<file path="config.mk">
export PLATFORM = ihp-sg13g2
export DESIGN_NAME = llbit_ctrl_mh
export DESIGN_NICKNAME = d
export VERILOG_FILES = /design/src/rtl/llbit_ctrl_mh.sv
export SDC_FILE = /design/constraint.sdc
export NUM_CORES = 1
export LEC_CHECK = 0
export BUFFER_PORTS_ARGS = -buffer_cell sg13g2_buf_4
export CAP_MARGIN = 10
export CORE_ASPECT_RATIO = 2
export CORE_UTILIZATION = 40
export DETAILED_ROUTE_END_ITERATION = 16
export GPL_ROUTABILITY_DRIVEN = 0
export PLACE_DENSITY = 0.68
export SLEW_MARGIN = 20
export SYNTH_ARGS = -nofsm -noshare
export SYNTH_HDL_FRONTEND = slang
export SYNTH_SLANG_ARGS = --single-unit
</file>
<file path="constraint.sdc">
create_clock -name clk -period 1.1 [get_ports clk]
set_input_delay 0.11 -clock clk [delete_from_list [all_inputs] [get_ports clk]]
set_output_delay 0.11 -clock clk [all_outputs]
set_load 0.01 [all_outputs]
</file>
<file path="src/rtl/llbit_ctrl_mh.sv">
// Per-hart LL/SC reservation tracker with cross-hart snoop invalidation and optional timeout.
// sc_ok is combinational (zero latency); state updates on the next clk edge; no backpressure.
module llbit_ctrl_mh #(
  parameter int NUM_HARTS = 2,
  parameter int ADDR_W    = 32,
  parameter int LINE_OFS  = 4,
  parameter int TIMEOUT   = 1024,
  parameter int CNT_W     = 11
) (
  input  logic                        clk,
  input  logic                        rst_n,
  input  logic [NUM_HARTS-1:0]        csrwr_en,
  input  logic [3*NUM_HARTS-1:0]      csrwr_data,
  input  logic [NUM_HARTS-1:0]        ll_valid,
  input  logic [ADDR_W*NUM_HARTS-1:0] ll_addr,
  input  logic [NUM_HARTS-1:0]        sc_valid,
  input  logic [ADDR_W*NUM_HARTS-1:0] sc_addr,
  input  logic [NUM_HARTS-1:0]        ertn,
  input  logic                        snoop_valid,
  input  logic [ADDR_W-1:0]           snoop_addr,
  input  logic [NUM_HARTS-1:0]        snoop_src,
  output logic [NUM_HARTS-1:0]        sc_ok,
  output logic [32*NUM_HARTS-1:0]     llbctl
);

  localparam logic [CNT_W-1:0] CNT_LOAD = CNT_W'(TIMEOUT);
  localparam logic [CNT_W-1:0] CNT_ONE  = CNT_W'(1);

  logic unused_snoop;
  assign unused_snoop = ^snoop_addr;

  for (genvar h = 0; h < NUM_HARTS; h++) begin : g_hart
    logic              llbit_q;
    logic              klo_q;
    logic [ADDR_W-1:0] resaddr_q;
    logic [CNT_W-1:0]  cnt_q;

    logic [2:0]        wr_dat;
    logic [ADDR_W-1:0] ll_a;
    logic [ADDR_W-1:0] sc_a;
    logic              sc_hit;
    logic              snoop_hit;
    logic              tmo_exp;
    logic              clr;
    logic              unused_h;

    assign wr_dat = csrwr_data[3*h +: 3];
    assign ll_a   = ll_addr[ADDR_W*h +: ADDR_W];
    assign sc_a   = sc_addr[ADDR_W*h +: ADDR_W];

    assign sc_hit    = (sc_a[ADDR_W-1:LINE_OFS] == resaddr_q[ADDR_W-1:LINE_OFS]);
    assign snoop_hit = (snoop_addr[ADDR_W-1:LINE_OFS] == resaddr_q[ADDR_W-1:LINE_OFS]);
    assign tmo_exp   = (TIMEOUT > 0) && llbit_q && (cnt_q == CNT_ONE);

    // Any clear beats a same-cycle LL; ERTN only kills LLBit when KLO was not armed.
    assign clr = sc_valid[h]
               | (csrwr_en[h] & wr_dat[1])
               | (ertn[h] & ~klo_q)
               | (snoop_valid & ~snoop_src[h] & snoop_hit & llbit_q)
               | tmo_exp;

    always_ff @(posedge clk) begin
      if (!rst_n) begin
        llbit_q   <= 1'b0;
        klo_q     <= 1'b0;
        resaddr_q <= '0;
        cnt_q     <= '0;
      end else begin
        if (clr)
          llbit_q <= 1'b0;
        else if (ll_valid[h])
          llbit_q <= 1'b1;

        if (ll_valid[h])
          resaddr_q <= ll_a;

        if (csrwr_en[h])
          klo_q <= wr_dat[2];
        else if (ertn[h] && klo_q)
          klo_q <= 1'b0;

        if (TIMEOUT == 0)
          cnt_q <= '0;
        else if (ll_valid[h])
          cnt_q <= CNT_LOAD;
        else if (tmo_exp)
          cnt_q <= '0;
        else if (llbit_q && (cnt_q > CNT_ONE))
          cnt_q <= cnt_q - CNT_ONE;
      end
    end

    assign sc_ok[h]           = llbit_q & sc_valid[h] & sc_hit;
    assign llbctl[32*h +: 32] = {29'b0, klo_q, 1'b0, llbit_q};

    // ROLLB and the in-line offset bits never influence the result.
    assign unused_h = ^{wr_dat[0], sc_a, resaddr_q};
  end

endmodule

</file>
<file path="ihp-sg13g2_excerpts/config.mk">
# Some lines of ihp-sg13g2/config.mk
# A value set with ?= is a default, which the design's own settings replace.
export DONT_USE_CELLS += \
sg13g2_lgcp_1 \
sg13g2_sighold \
sg13g2_slgcp_1 \
sg13g2_dfrbp_2
export MIN_ROUTING_LAYER    ?= Metal2
export MAX_ROUTING_LAYER    ?= Metal5
</file>
<file path="ihp-sg13g2_excerpts/tech.lef">
# Some lines of ihp-sg13g2/lef/sg13g2_tech.lef
LAYER Metal1
  TYPE ROUTING ;
  DIRECTION HORIZONTAL ;
  PITCH 0.42 ;
  WIDTH 0.16 ;
END Metal1
LAYER Metal2
  TYPE ROUTING ;
  DIRECTION VERTICAL ;
  PITCH 0.48 ;
  WIDTH 0.20 ;
END Metal2
LAYER Metal3
  TYPE ROUTING ;
  DIRECTION HORIZONTAL ;
  PITCH 0.42 ;
  WIDTH 0.20 ;
END Metal3
LAYER Metal4
  TYPE ROUTING ;
  DIRECTION VERTICAL ;
  PITCH 0.48 ;
  WIDTH 0.20 ;
END Metal4
LAYER Metal5
  TYPE ROUTING ;
  DIRECTION HORIZONTAL ;
  PITCH 0.42 ;
  WIDTH 0.20 ;
END Metal5
# Some lines of ihp-sg13g2/lef/sg13g2_stdcell.lef
SITE CoreSite
  CLASS CORE ;
  SIZE 0.48 BY 3.78 ;
END CoreSite
</file>
<file path="ihp-sg13g2_excerpts/setRC.tcl">
# Some lines of ihp-sg13g2/setRC.tcl
# Resistance in kohm and capacitance in pF, per um of wire. Final timing uses extracted values instead.
set_layer_rc -layer Metal2 -resistance 2.53519E-03 -capacitance 1.69121E-04
set_layer_rc -layer Metal3 -resistance 1.54329E-03 -capacitance 1.82832E-04
set_layer_rc -layer Metal4 -resistance 6.31424E-04 -capacitance 1.66454E-04
set_layer_rc -layer Metal5 -resistance 6.84051E-04 -capacitance 8.57431E-05
set_wire_rc -signal -resistance 2.07259E-03 -capacitance 1.73072E-04
set_wire_rc -clock -resistance 2.48603E-03 -capacitance 1.44812E-04
</file>
<file path="ihp-sg13g2_excerpts/cells.lib">
/* Parts of the Liberty data used for synthesis and timing (excerpt, values as in the source).
   Cells: for some kinds of gate, the type with the most instances after synthesis. Some cells of
   the worst setup path after layout are included. Delay tables are given for some arcs of that
   path. The other tables are samples, cut to their first index points. Everything else is left out.
   */
/* ihp-sg13g2/lib/sg13g2_stdcell_typ_1p20V_25C.lib */
library (sg13g2_stdcell_typ_1p20V_25C) {
  delay_model : table_lookup;
  capacitive_load_unit (1,pf);
  leakage_power_unit : "1pW";
  time_unit : "1ns";
  voltage_unit : "1V";
  nom_temperature : 25;
  nom_voltage : 1.2;
  operating_conditions (sg13g2_stdcell_typ_1p20V_25C) {
    process : 1;
    temperature : 25;
    voltage : 1.2;
  }
  power_lut_template (POWER_7x7ds1) {
    variable_1 : input_transition_time;
    variable_2 : total_output_net_capacitance;
  }
  lu_table_template (TIMING_DELAY_7x7ds1) {
    variable_1 : input_net_transition;
    variable_2 : total_output_net_capacitance;
  }
  power_lut_template (passive_POWER_7x1ds1) {
    variable_1 : input_transition_time;
  }
  cell (sg13g2_a21oi_1) {
    area : 9.072;
    cell_leakage_power : 114.477;
    pin (Y) {
      direction : "output";
      function : "!((A1*A2)+B1)";
    }
    pin (A1) {
      direction : "input";
      capacitance : 0.00301392;
      rise_capacitance : 0.00298592;
      fall_capacitance : 0.00304192;
    }
    pin (A2) {
      direction : "input";
      capacitance : 0.00304949;
      rise_capacitance : 0.00309582;
      fall_capacitance : 0.00300316;
    }
    pin (B1) {
      direction : "input";
      capacitance : 0.00287829;
      rise_capacitance : 0.0029488;
      fall_capacitance : 0.00280779;
    }
  }
  cell (sg13g2_buf_1) {
    area : 7.2576;
    cell_leakage_power : 110.317;
    pin (X) {
      direction : "output";
      function : "A";
    }
    pin (A) {
      direction : "input";
      capacitance : 0.00226339;
      rise_capacitance : 0.00229273;
      fall_capacitance : 0.00223405;
    }
  }
  cell (sg13g2_buf_4) {
    area : 14.5152;
    pin (X) {
      direction : "output";
      function : "A";
      timing () {
        related_pin : "A";
        timing_sense : positive_unate;
        timing_type : combinational;
        cell_rise (TIMING_DELAY_7x7ds1) {
          index_1 ("0.0186, 0.0966, 0.174, 0.3294, 0.6408, 1.263, 2.5074");
          index_2 ("0.001, 0.0936, 0.156, 0.2592, 0.432, 0.72, 1.2");
          values ( \
            "0.0708627, 0.146472, 0.190494, 0.262318, 0.382614, 0.582578, 0.915767", \
            "0.112562, 0.189354, 0.233147, 0.305124, 0.425221, 0.625319, 0.958699", \
            "0.142069, 0.221334, 0.264958, 0.336668, 0.456993, 0.657009, 0.989728", \
            "0.186016, 0.270647, 0.313167, 0.384914, 0.504516, 0.704125, 1.03711", \
            "0.250398, 0.343617, 0.387176, 0.458528, 0.576566, 0.774763, 1.10751", \
            "0.343592, 0.452729, 0.497676, 0.567669, 0.685707, 0.882699, 1.21466", \
            "0.476174, 0.609273, 0.659483, 0.731131, 0.84833, 1.04444, 1.3752" \
          );
        }
      }
    }
    pin (A) {
      direction : "input";
      capacitance : 0.00370215;
      rise_capacitance : 0.0038592;
      fall_capacitance : 0.00354511;
    }
  }
  cell (sg13g2_dfrbpq_1) {
    area : 48.9888;
    cell_leakage_power : 510.516;
    pin (Q) {
      direction : "output";
      function : "IQ";
    }
    pin (CLK) {
      direction : "input";
      capacitance : 0.00276968;
      rise_capacitance : 0.00296935;
      fall_capacitance : 0.00253673;
      internal_power () {
        rise_power (passive_POWER_7x1ds1) {
          index_1 ("0.0186, 0.0966");
          values ( \
            "0.0110468, 0.0106605" \
          );
        }
      }
    }
    pin (D) {
      direction : "input";
      capacitance : 0.00141962;
      rise_capacitance : 0.00140953;
      fall_capacitance : 0.00142972;
    }
    pin (RESET_B) {
      direction : "input";
      capacitance : 0.00508666;
      rise_capacitance : 0.00509659;
      fall_capacitance : 0.00507838;
    }
    ff (IQ,IQN) {
      clear : "RESET_B'";
      clocked_on : "CLK";
      next_state : "D";
    }
  }
  cell (sg13g2_nand2_1) {
    area : 7.2576;
    cell_leakage_power : 81.2456;
    pin (Y) {
      direction : "output";
      function : "!(A*B)";
      internal_power () {
        related_pin : "B";
        rise_power (POWER_7x7ds1) {
          index_1 ("0.0186, 0.0966");
          index_2 ("0.001, 0.0234, 0.039");
          values ( \
            "0.00191815, 0.00206323, 0.00203896", \
            "0.00176814, 0.00192937, 0.00193448" \
          );
        }
      }
    }
    pin (A) {
      direction : "input";
      capacitance : 0.00288593;
      rise_capacitance : 0.00292764;
      fall_capacitance : 0.00284422;
    }
    pin (B) {
      direction : "input";
      capacitance : 0.00297812;
      rise_capacitance : 0.00309603;
      fall_capacitance : 0.0028602;
    }
  }
  cell (sg13g2_nand4_1) {
    area : 10.8864;
    pin (Y) {
      direction : "output";
      function : "!(A*B*C*D)";
      timing () {
        related_pin : "A";
        timing_sense : negative_unate;
        timing_type : combinational;
        cell_fall (TIMING_DELAY_7x7ds1) {
          index_1 ("0.0186, 0.0966, 0.174, 0.3294, 0.6408, 1.263, 2.5074");
          index_2 ("0.001, 0.0234, 0.039, 0.0648, 0.108, 0.18, 0.3");
          values ( \
            "0.0571422, 0.23621, 0.358715, 0.560983, 0.899797, 1.46363, 2.40448", \
            "0.0832838, 0.269501, 0.392465, 0.595222, 0.934148, 1.49842, 2.43911", \
            "0.101703, 0.302745, 0.426483, 0.629321, 0.968394, 1.53301, 2.47339", \
            "0.128065, 0.362824, 0.492718, 0.69756, 1.03638, 1.60097, 2.54196", \
            "0.166688, 0.458366, 0.607765, 0.829731, 1.17673, 1.74079, 2.68016", \
            "0.222943, 0.598115, 0.783269, 1.04512, 1.43144, 2.02012, 2.9652", \
            "0.306275, 0.798252, 1.03454, 1.36326, 1.83016, 2.50546, 3.51282" \
          );
        }
      }
    }
    pin (A) {
      direction : "input";
      capacitance : 0.00287103;
      rise_capacitance : 0.00290247;
      fall_capacitance : 0.00283958;
    }
    pin (B) {
      direction : "input";
      capacitance : 0.00301034;
      rise_capacitance : 0.00310698;
      fall_capacitance : 0.00291369;
    }
    pin (C) {
      direction : "input";
      capacitance : 0.00302907;
      rise_capacitance : 0.00313842;
      fall_capacitance : 0.00291972;
    }
    pin (D) {
      direction : "input";
      capacitance : 0.00299934;
      rise_capacitance : 0.00312127;
      fall_capacitance : 0.00287742;
    }
  }
}
</file>
The excerpt's cells in the synthesized netlist

Instances and area:

| cell                          | count | area (um2) |
|---|---|---|
| nand2_1                       | 108   | 783.8 |
| dfrbpq_1                      | 82    | 4,017.1 |
| buf_1                         | 82    | 595.1 |
| a21oi_1                       | 71    | 644.1 |
| nand4_1                       | 23    | 250.4 |
| buf_4                         | 2     | 29.0 |
| types not in the excerpt (32) | 248   | 3,037.3 |
| total                         | 616   | 9,356.8 |

Slew, load and delay along the final worst setup path

With extracted wires. A load is pins plus wire; the timer also models wire resistance, so a delay can differ from the table's value at that load.

Path type: register -> output
Clock arrival at the launching flip-flop: 0.3004 ns

Arcs:

| cell     | pins     | edges        | input wire delay (ns) | slew at the input (ns) | fanout | load (pF) | cell delay (ns) | arrival at the output (ns) |
|---|---|---|---|---|---|---|---|---|
| dfrbpq_2 | CLK to Q | rise to fall | 0.0000                | 0.0288                 | 2      | 0.0091    | 0.1828          | 0.4832 |
| xor2_1   | B to X   | fall to fall | 0.0001                | 0.0280                 | 1      | 0.0082    | 0.1044          | 0.5876 |
| nor4_2   | A to Y   | fall to rise | 0.0001                | 0.0672                 | 1      | 0.0145    | 0.2082          | 0.7959 |
| nand4_1  | A to Y   | rise to fall | 0.0004                | 0.1777                 | 1      | 0.0084    | 0.1690          | 0.9653 |
| nor4_2   | C to Y   | fall to rise | 0.0001                | 0.1431                 | 1      | 0.0070    | 0.1614          | 1.1268 |
| buf_4    | A to X   | rise to rise | 0.0001                | 0.1301                 | 1      | 0.0149    | 0.1370          | 1.2638 |

Arrival time: 1.2640 ns
Data required time: 0.9900 ns
Path slack: -0.2740 ns

==> impl_summary.md <==
Run status
The run finished, with violations left. The final reports fail on max-fanout violations, negative setup slack.

Power and ir drop
The sequential group share of total power is 49.1%. The worst supply voltage drop on vdd is 11.04 mV. The total power per unit cell area is 593.1 nW/um^2. Summed over all cells, the static leakage comes to 622.6 nW. In this run switching power makes up 18.96% of total power. The clock network burns 37.6% of the power. The internal power of the cells totals 7.044 mW. The completed layout was analyzed and its total power is 8.693 mW. The analysis attributes to net switching a power of 1.648 mW. Combinational cells account for 13.4% of the total power.

Timing
For the finished layout, the period the worst path requires is 1.374 ns. The number of max-fanout violations in the final report is 1. The transition time at the pin with the least slew margin is 0.2559 ns. The worst path uses 124.9% of the clock period. The tightest hold margin is 0.01231 ns. The worst relative slew slack is 89.80%. The maximum frequency from static timing analysis is 0.7278 GHz. The count of final setup violators is 8. The least setup slack across all paths after layout is -0.2740 ns. The count of final max-slew check failures is 0. The total negative slack for setup checks is -0.6622 ns.

The clock tree skew after final layout is 0.006682 ns. The final number of hold-violating endpoints is 0. Setup repair after global routing could not meet its margin everywhere.

Detailed routing
After detailed routing, the number of remaining DRC violations is 0. Once detail routing completed, the nets flagged for antenna violations numbered 0. Dividing the detail-routed wire length by the instance count gives 28.57 um. The first TritonRoute pass finished after 5 iterations.

The overall routed net length is 28650 um. The count of vias placed by the detailed router is 5255. Using the TritonRoute via totals, the vias-per-cell ratio works out to 5.239. The first routing iteration left 333 violations.

Setup path
Of all nets on the critical path, the largest fanout is 2. At the worst endpoint, the required time is 0.99 ns. The worst setup path is of the reg2out kind. STA classifies the critical path endpoint as an output port. The cell that appears most often on the critical path is nor4_2.

The peak per-stage delay on the critical path is 0.21 ns. The signal on the critical path passes through xor2_1 -> nor4_2 -> nand4_1 -> nor4_2 -> buf_4. STA puts the critical path data arrival time at 1.26 ns.

The cell family contributing the most delay on the critical path is simple AND/OR/NAND/NOR gates. On the critical path, the stage with the largest delay is an instance of nor4_2. STA classifies the critical path startpoint as a flip-flop. The worst register-to-register path has a setup slack of -0.04 ns. The combined buffer and inverter count along the critical path is 1.

Layout
Across the whole layout, storage elements account for 4053 um^2. The count of non-filler cells in the finished layout is 1003. 0 antenna diodes ended up in the layout. The core occupancy in the finished layout is 64.40%.

Cells with a size suffix above 1 make up 26.02% of the layout. The area overhead of the layout relative to synthesis is 56.64%. The final layout contains 1170 nets. The filler cells instantiated in the layout total 1141. In the final layout, the multi-input gates occupy 4737 um^2. After routing the design area is 14660 um^2.

Place
At the placement stage, the worst setup path has a slack of -0.06867 ns. The cell count after placement is 911. The placed instances occupy a cell area of 12660 um^2. The HPWL reported at the end of detailed placement is 23900 um. Input and output buffers added on the ports amount to 162.

Yosys
The flop and latch count out of synthesis is 82. The top cell type by area accounts for 42.93% of the synthesized area. The synthesized area per cell is 15.19 um^2. For this run, the number of Yosys warnings is 1. The proportion of synthesized chip area in sequential cells is 42.93%. Synthesis instantiated 38 different standard cells from the library.

The mapped netlist covers 9357 um^2. Sorting the synthesized cells by area gives the leading types as dfrbpq_1, xnor2_1, nand2_1. The cell type contributing the most total cell area after synthesis is dfrbpq_1. After technology mapping, the gate count stands at 616. The most used flip-flop cell after synthesis is dfrbpq_1.

CTS
TritonCTS built the clock tree. The clock-pin slew on the worst setup and hold paths is 0.03 ns. The later pin in the worst-skew pair is clocked with a latency of 0.30 ns. The deepest level of the CTS H-tree is 4. For this design, the sink count on the clock tree is 82. The clock buffer count from CTS is 17. The maximum buffer depth of the clock tree is 2.

The tree is rooted in a buf_8.

Die
The floorplan step defined a die boundary enclosing 35970 um^2. During I/O placement, the number of pins put on the boundary was 245. The die outline height is 251.3 um. The tapcell count is 0. The initial core utilization is 41.11%. The floorplan step set the die width to 143.2 um. The floorplan step defined a core boundary enclosing 22760 um^2. The count of standard-cell rows is 56.

Worst hold path
The path class of the tightest hold or removal check is in2reg.

Run
The tool flagged a number of max-cap violations equal to 0.

Global routing
The number of global-route vias before repair is 5554. Global routing finished with a remaining overflow of 0. The number of antenna violations at the first check in global routing came to 0.

The global-route wire length before repair is 41600 um. Global routing used 10.95% of the available tracks across all layers. Entering global routing, the biggest net connects 17 pins.
[flip-flops by register name, summed over array words and instances (netlist names)]
register,flops
g_hart.resaddr_q,56
g_hart.cnt_q,22
g_hart.llbit_q,2
g_hart.klo_q,2
[per-layer routing]
| metal | track usage, % | vias to the layer above | routed length [um] |
|---|---|---|---|
| Metal4 | 0.2625 | 2 | 968 |
| Metal2 | 28.78 | 2425 | 15730 |
| Metal5 | 0 | - | 3 |
| Metal1 | - | 2681 | - |
| Metal3 | 16.01 | 147 | 11950 |
[synth_stat cells, types with 2 or more instances]
master / n
dfrbpq_1: 82
nor3_1: 10
a21oi_1: 71
buf_2: 3
a21oi_2: 6
xnor2_1: 65
nor4_2: 4
nand2b_1: 27
buf_8: 2
nand3b_1: 2
o21ai_1: 14
nor2_1: 12
nand3_1: 3
inv_1: 9
buf_4: 2
nor2_2: 3
nor3_2: 2
nor2b_1: 3
or3_1: 2
nor4_1: 18
buf_1: 82
nand2_1: 108
nand4_1: 23
xor2_1: 49
[final timing paths]
kind | from | to | cells after the start
max | g_hart[1].resaddr_q[5]$_SDFFE_PN0P_ | sc_ok[1] | 5
min | ll_addr[53] | g_hart[1].resaddr_q[21]$_SDFFE_PN0P_ | 3
max reg2reg | g_hart[1].cnt_q[5]$_SDFFE_PP0P_ | g_hart[1].cnt_q[7]$_SDFFE_PP0P_ | 7
min reg2reg | g_hart[0].cnt_q[9]$_SDFFE_PP0P_ | g_hart[0].cnt_q[9]$_SDFFE_PP0P_ | 2
[cell type report]
type	instances	area share, %
Timing Repair Buffer	305	26.95
Clock inverter	14	0.5199
Clock buffer	17	5.113
Multi-Input combinational cell	433	32.32
Tie cell	142	7.031
Sequential cell	82	27.66
Inverter	10	0.4085
[cells in the final DEF, fill, tap and decap left out, drive strengths merged, types with 2 or more instances in the layout]
cell type / netlist / final
nor4: 22 / 22
nor2b: 4 / 4
xnor2: 65 / 65
tiehi: 1 / 82
nand2: 109 / 109
nand3b: 2 / 2
dfrbpq: 82 / 82
nand3: 3 / 3
or3: 3 / 3
dlygate4sd3: 0 / 54
xor2: 49 / 49
nand4: 23 / 23
o21ai: 14 / 14
inv: 10 / 24
buf: 89 / 268
nor3: 12 / 12
nor2: 15 / 15
a21oi: 77 / 77
tielo: 1 / 60
nand2b: 28 / 28
[cell families (layout without fill, tap and decap cells)]
kind of cell           count (synthesis)  count (layout)  share of synthesized area [%]
XOR/XNOR                             114             114                          17.68
multiplexers                           1               1                         0.1939
AND/OR/NAND/NOR                      225             225                          21.50
buffers and inverters                 99             346                          8.106
other                                  2             142                         0.1551
AO/OA/AOI/OAI                         93              93                          9.424
flip-flops                            82              82                          42.93
[power by group through the flow]
stage	clock network [mW]	registers, mW	logic [mW]
6_report	3.26	4.27	1.16
5_1_grt	3.43	4.27	1.25
4_1_cts	3.30	4.26	1.11
3_5_place_dp	0	4.29	0.969
3_3_place_gp	0	4.29	0.951
2_1_floorplan	0	4.27	0.494
[worst register-to-register path, stage by stage (launching register included)]
cell      delay, ns
dfrbpq_2       0.19
nor4_2         0.19
buf_1          0.12
and2_1         0.10
nand4_1        0.15
nand2b_1       0.11
buf_2          0.12
nor2_2         0.04
[what timing repair did]
action	in CTS	in global routing
hold buffers	53	1
setup endpoints to repair	9	21
hold endpoints to repair	51	1
pin swaps	7	32
setup buffers	2	7
gates resized for setup	14	35
gates cloned	0	0
Note: power is estimated with default switching activity, not from simulation.
